File: config.mk
export PLATFORM = ihp-sg13g2
export DESIGN_NAME = systolic_input_fifo_bank
export DESIGN_NICKNAME = d
export VERILOG_FILES = /design/src/rtl/systolic_input_fifo_bank.sv
export SDC_FILE = /design/constraint.sdc
export NUM_CORES = 2
export LEC_CHECK = 0
export ABC_AREA = 1
export BUFFER_PORTS_ARGS = -buffer_cell sg13g2_buf_2
export CAP_MARGIN = 20
export CORE_UTILIZATION = 61
export CTS_CLUSTER_DIAMETER = 60
export CTS_CLUSTER_SIZE = 5
export DETAILED_ROUTE_END_ITERATION = 10
export HOLD_SLACK_MARGIN = 0.06
export PLACE_DENSITY = 0.85
export SYNTH_ARGS = -nofsm -noshare
export SYNTH_HDL_FRONTEND = slang
export SYNTH_SLANG_ARGS = --single-unit
File: constraint.sdc
create_clock -name clk -period 2.2 [get_ports clk]
set_clock_uncertainty 0.05 [all_clocks]
set_input_delay 0.33 -clock clk [delete_from_list [all_inputs] [get_ports clk]]
set_output_delay 0.33 -clock clk [all_outputs]
set_load 0.03 [all_outputs]
File: src/rtl/systolic_input_fifo_bank.sv
// Per-lane input FIFOs feeding the systolic array edge.
// Lanes pop together; lane k output is skewed by k extra cycles.
module systolic_input_fifo_bank #(
   parameter int data_size   = 16,
   parameter int array_size  = 9,
   parameter int fifo_depth  = 8,
   parameter int full_margin = 3
) (
   input  logic                            clk,
   input  logic                            reset,
   input  logic                            flush,
   input  logic [array_size-1:0]           wr_en,
   input  logic [data_size-1:0]            wr_data,
   input  logic                            rd_en,
   output logic [array_size-1:0]           full,
   output logic [array_size-1:0]           empty,
   output logic [array_size*data_size-1:0] data_out,
   output logic [array_size-1:0]           valid_out,
   output logic                            overflow_err,
   output logic                            underflow_err
);

   localparam int AW = $clog2(fifo_depth);
   localparam int CW = AW + 1;
   localparam logic [CW-1:0] DEPTH_C = CW'(fifo_depth);
   localparam logic [CW-1:0] FULL_TH =
      CW'(fifo_depth - full_margin);

   logic                  pop_all;
   logic                  under_hit;
   logic [array_size-1:0] ovf_lane;
   logic                  ovf_q, ovf_d;
   logic                  und_q, und_d;

   assign pop_all   = rd_en & ~(|empty) & ~flush;
   assign under_hit = rd_en & (|empty) & ~flush;

   for (genvar k = 0; k < array_size; k++) begin : g_lane
      logic [data_size-1:0] mem_q [fifo_depth];
      logic [AW-1:0]        wptr_q, rptr_q;
      logic [CW-1:0]        cnt_q, cnt_d;
      logic                 wr_ok;
      logic [data_size-1:0] hd_q;
      logic                 hv_q;
      logic [data_size-1:0] skd_q [k+1];
      logic                 skv_q [k+1];

      assign empty[k] = (cnt_q == '0);
      assign full[k]  = (cnt_q >= FULL_TH);

      // A full lane still accepts a write when it pops in the same cycle.
      assign wr_ok = ~flush & wr_en[k]
                   & ((cnt_q != DEPTH_C) | pop_all);
      assign ovf_lane[k] = ~flush & wr_en[k]
                         & (cnt_q == DEPTH_C) & ~pop_all;

      always_comb begin
         cnt_d = cnt_q;
         if (wr_ok && !pop_all)
            cnt_d = cnt_q + CW'(1);
         else if (!wr_ok && pop_all)
            cnt_d = cnt_q - CW'(1);
      end

      always_ff @(posedge clk) begin
         if (wr_ok)
            mem_q[wptr_q] <= wr_data;
      end

      always_ff @(posedge clk or negedge reset) begin
         if (!reset) begin
            wptr_q <= '0;
            rptr_q <= '0;
            cnt_q  <= '0;
            hd_q   <= '0;
            hv_q   <= 1'b0;
            for (int j = 0; j <= k; j++) begin
               skd_q[j] <= '0;
               skv_q[j] <= 1'b0;
            end
         end else if (flush) begin
            wptr_q <= '0;
            rptr_q <= '0;
            cnt_q  <= '0;
            hd_q   <= '0;
            hv_q   <= 1'b0;
            for (int j = 0; j <= k; j++) begin
               skd_q[j] <= '0;
               skv_q[j] <= 1'b0;
            end
         end else begin
            if (wr_ok)
               wptr_q <= wptr_q + AW'(1);
            if (pop_all)
               rptr_q <= rptr_q + AW'(1);
            cnt_q <= cnt_d;
            hd_q  <= pop_all ? mem_q[rptr_q] : '0;
            hv_q  <= pop_all;
            skd_q[0] <= hd_q;
            skv_q[0] <= hv_q;
            for (int j = 1; j <= k; j++) begin
               skd_q[j] <= skd_q[j-1];
               skv_q[j] <= skv_q[j-1];
            end
         end
      end

      assign data_out[k*data_size +: data_size] = skd_q[k];
      assign valid_out[k] = skv_q[k];
   end

   assign ovf_d = ovf_q | (|ovf_lane);
   assign und_d = und_q | under_hit;

   always_ff @(posedge clk or negedge reset) begin
      if (!reset) begin
         ovf_q <= 1'b0;
         und_q <= 1'b0;
      end else if (flush) begin
         ovf_q <= 1'b0;
         und_q <= 1'b0;
      end else begin
         ovf_q <= ovf_d;
         und_q <= und_d;
      end
   end

   assign overflow_err  = ovf_q;
   assign underflow_err = und_q;

endmodule

==> metrics.yaml <==
critical_path:
  max_stage_delay_ns: 0.35
  crit_path_end_kind: "flop"
  arrival_ns: 2.43
  worst-path-max-fanout: 8
  critical_path_class: "in2reg"
  startpoint_type: "primary input"
  worstPathCellList: "dlygate4sd3_1 -> buf_2 -> buf_1 -> buf_2 -> buf_1 -> buf_1 -> buf_1 -> buf_1 -> buf_1 -> nor2b_1"
  worst_ep_required_time_ns: 2.50
  cp_common_cell: "buf_1"
  slowest_stage: "dlygate4sd3_1"
grt:
  grt_antenna_before_repair: 0
  grt_pass1_vias: 70100
  grt_start_max_net_pins: 17
  grtUsageTotal_pct: 14.5
  grt_pass1_wl_um: 532000
  gr-total-overflow: 0
layout:
  area_growth_pct: 21.9
  num-fill-cells: 9038
  antenna_cells: 0
  drive_above_1_share_pct: 9.46
  final-seq-area_mm2: 0.104
  nets: 11200
  multiInputGateArea_mm2: 0.0481
  utilization_pct: 74.8
sta:
  drv_fanout: 1
  fin_crit_ns: 2.13
  relSlewSlack_pct: 80.4
  worst_slew_pin_slew_ns: 0.492
  tns_ns: 0
  final.period_utilization_pct: 96.7
  final-max-slew-violation-count: 0
  setup_viol: 0
  hold_viol: 0
  fmax_mhz: 470
pwr:
  peakVddDrop_mv: 33.1
  power_density_mw_per_mm2: 607
  p_leak_uw: 6.04
die:
  fp.dieW_um: 552
  core_area_mm2: 0.265
  rows: 136
  tap_cells: 0
  start_util_pct: 61.4
  ioPinCount: 202
  die_y_um: 552
  fp.dieArea_mm2: 0.304
routing:
  wirelength_um: 355000
  antenna_left: 0
  dr_total_vias: 73000
  viasPerCell: 6.50
  drc_errors: 0
  dr.pass1.iters: 6
  routedWlPerCell_um: 31.6
  drtIter0Drc: 6396
logic_synthesis:
  ys_types: 32
  syn_area_mm2: 0.163
  synth_top_cell_by_area: "dfrbpq_1"
  synth_area_leaders: "dfrbpq_1 (64%), o21ai_1 (8.0%), nand2_1 (5.8%)"
  synth_top_area_share_pct: 63.7
  syn_avg_cell_area_um2: 18.1
  yosys_warnings: 1
  syn_inst: 8985
  yosysSeqAreaShare_pct: 63.7
  ys_seq_elements: 2118
flow_run:
  max-cap-violations: 0
clocking:
  cts_max_level: 6
  clk_pin_slew_ns: 0.02
  cts_tree: "built"
  numClockSinks: 2118
  clk_latency_ns: 0.47
  numCtsBuffers: 508
  clockBufferDepth: 4
  cts_root_buf: "buf_16"
placed_design:
  portBuffers: 201
  gp_routability_congestion: 0.478
  dp_hpwl_um: 210000
outcome:
  status: "finished with violations"
  violations: "fanout limit"
hold_path:
  hp-class: "reg2reg"
==> layout make-up <==
class                      count  area share [%]
clock buffer                 532            12.1
clock inverter                 5          0.0165
tie                         1152            4.21
sequential                  2118            52.3
multi-input combinational   5551            24.2
inverter                     377            1.06
timing repair buffer        1499            6.09
==> per-stage QoR <==
| stage | cells | area (um2) | power, uW | worst slack [ns] | hold WS [ns] |
|---|---|---|---|---|---|
| 2_1_floorplan | 10100 | 171000 | 66900 | 0.544 | 0.196 |
| 3_3_place_gp | 10700 | 174000 | 69600 | 0.150 | 0.197 |
| 3_5_place_dp | 10700 | 174000 | 70200 | 0.0463 | 0.198 |
| 4_1_cts | 11200 | 198000 | 120000 | 0.00403 | 0.144 |
| 5_1_grt | 11200 | 198000 | 123000 | -0.0219 | 0.0940 |
| 6_report | 11200 | 198000 | 120000 | 0.0735 | 0.188 |
==> routing by layer <==
| metal | track usage [%] | wire length (um) | up-vias |
|---|---|---|---|
| Metal3 | 19.7 | 134000 | 4440 |
| Metal2 | 38.4 | 185000 | 34400 |
| Metal1 | - | - | 34100 |
| Metal5 | 0.00667 | 740 | - |
| Metal4 | 1.94 | 34800 | 82 |
==> Yosys cell counts <==
cell      count
a21o_1        4
a21oi_1     522
a21oi_2       4
a221oi_1      9
a22oi_1      32
and3_1       36
buf_1       628
buf_16        1
buf_2       129
buf_4       120
buf_8        60
dfrbpq_1   2118
inv_1       360
inv_2        12
inv_4         5
mux2_1        1
nand2_1    1300
nand2_2      26
nand2b_1    595
nand2b_2      5
nand3_1     423
nand3b_1      4
nand4_1       8
nor2_1      310
nor2_2       32
nor2b_1     746
nor3_1       33
nor3_2        2
nor4_1        3
o21ai_1    1440
tiehi         1
xnor2_1      16
==> sequential cells by signal (all words and copies together), names as in the netlist <==
name           cells
g_lane.hv_q        1
data_out         128
g_lane.rptr_q     27
valid_out          8
g_lane.wptr_q     27
underflow_err      1
g_lane.mem_q    1152
g_lane.cnt_q      36
overflow_err       1
g_lane.skv_q       1
g_lane.skd_q     592
g_lane.hd_q      144
==> where the power goes <==
group / total (uW) / switching [uW] / internal [uW]
logic: 11200 / 7170 / 4000
clock network: 49400 / 14400 / 34900
registers: 59900 / 1730 / 58100
total: 120000 / 23300 / 97100
==> layout by cell type, fill, tap and decap left out, types with 8 or more instances in the layout <==
cell	n
dfrbpq_1	2113
o21ai_1	1440
nand2_1	1281
tiehi	1152
buf_1	1081
nor2b_1	746
nand2b_1	595
buf_16	530
a21oi_1	522
nand3_1	423
inv_1	362
buf_2	361
nor2_1	310
nand2_2	45
buf_4	42
and3_1	34
nor3_1	33
nor2_2	32
a22oi_1	32
xnor2_1	16
buf_8	15
inv_2	14
a221oi_1	9
nand4_1	8
==> logic make-up after synthesis <==
group | count (synthesis) | share of synthesized area, %
AO/OA/AOI/OAI | 2011 | 11.3
XOR/XNOR | 16 | 0.143
buffers and inverters | 1315 | 6.78
AND/OR/NAND/NOR | 3523 | 18.0
other | 1 | 0.00446
multiplexers | 1 | 0.0111
flip-flops | 2118 | 63.7
==> path summary, 6_finish.rpt <==
path	end	depth (start not counted)	slack (ns)	start
setup / recovery	g_lane[7].skd_q[23]	10	0.07	flush
hold / removal	g_lane[5].skd_q[21]	1	0.19	g_lane[5].skd_q[37]
setup reg to reg	g_lane[0].mem_q[3][15]	16	0.09	g_lane[7].cnt_q[0]
hold reg to reg	g_lane[5].skd_q[21]	1	0.19	g_lane[5].skd_q[37]
max in group asynchronous	g_lane[4].skd_q[68]	5	1.05	reset
min in group asynchronous	g_lane[7].skd_q[74]	2	0.29	reset
==> critical path: cells and delay by family <==
kind	cells	cell delay (ns)
and+or+nand+nor	1	0.08
buffers and inverters	9	2.01
==> repair_timing <==
item                                    4_1_cts  5_1_grt
setup buffers                                 1       24
hold buffers                                  2        0
endpoints found under the hold margin         4        0
gates resized for setup                       1       44
endpoints found under the setup margin        8      391
pin swaps                                     0        9
Note: power is estimated with default switching activity, not from simulation.
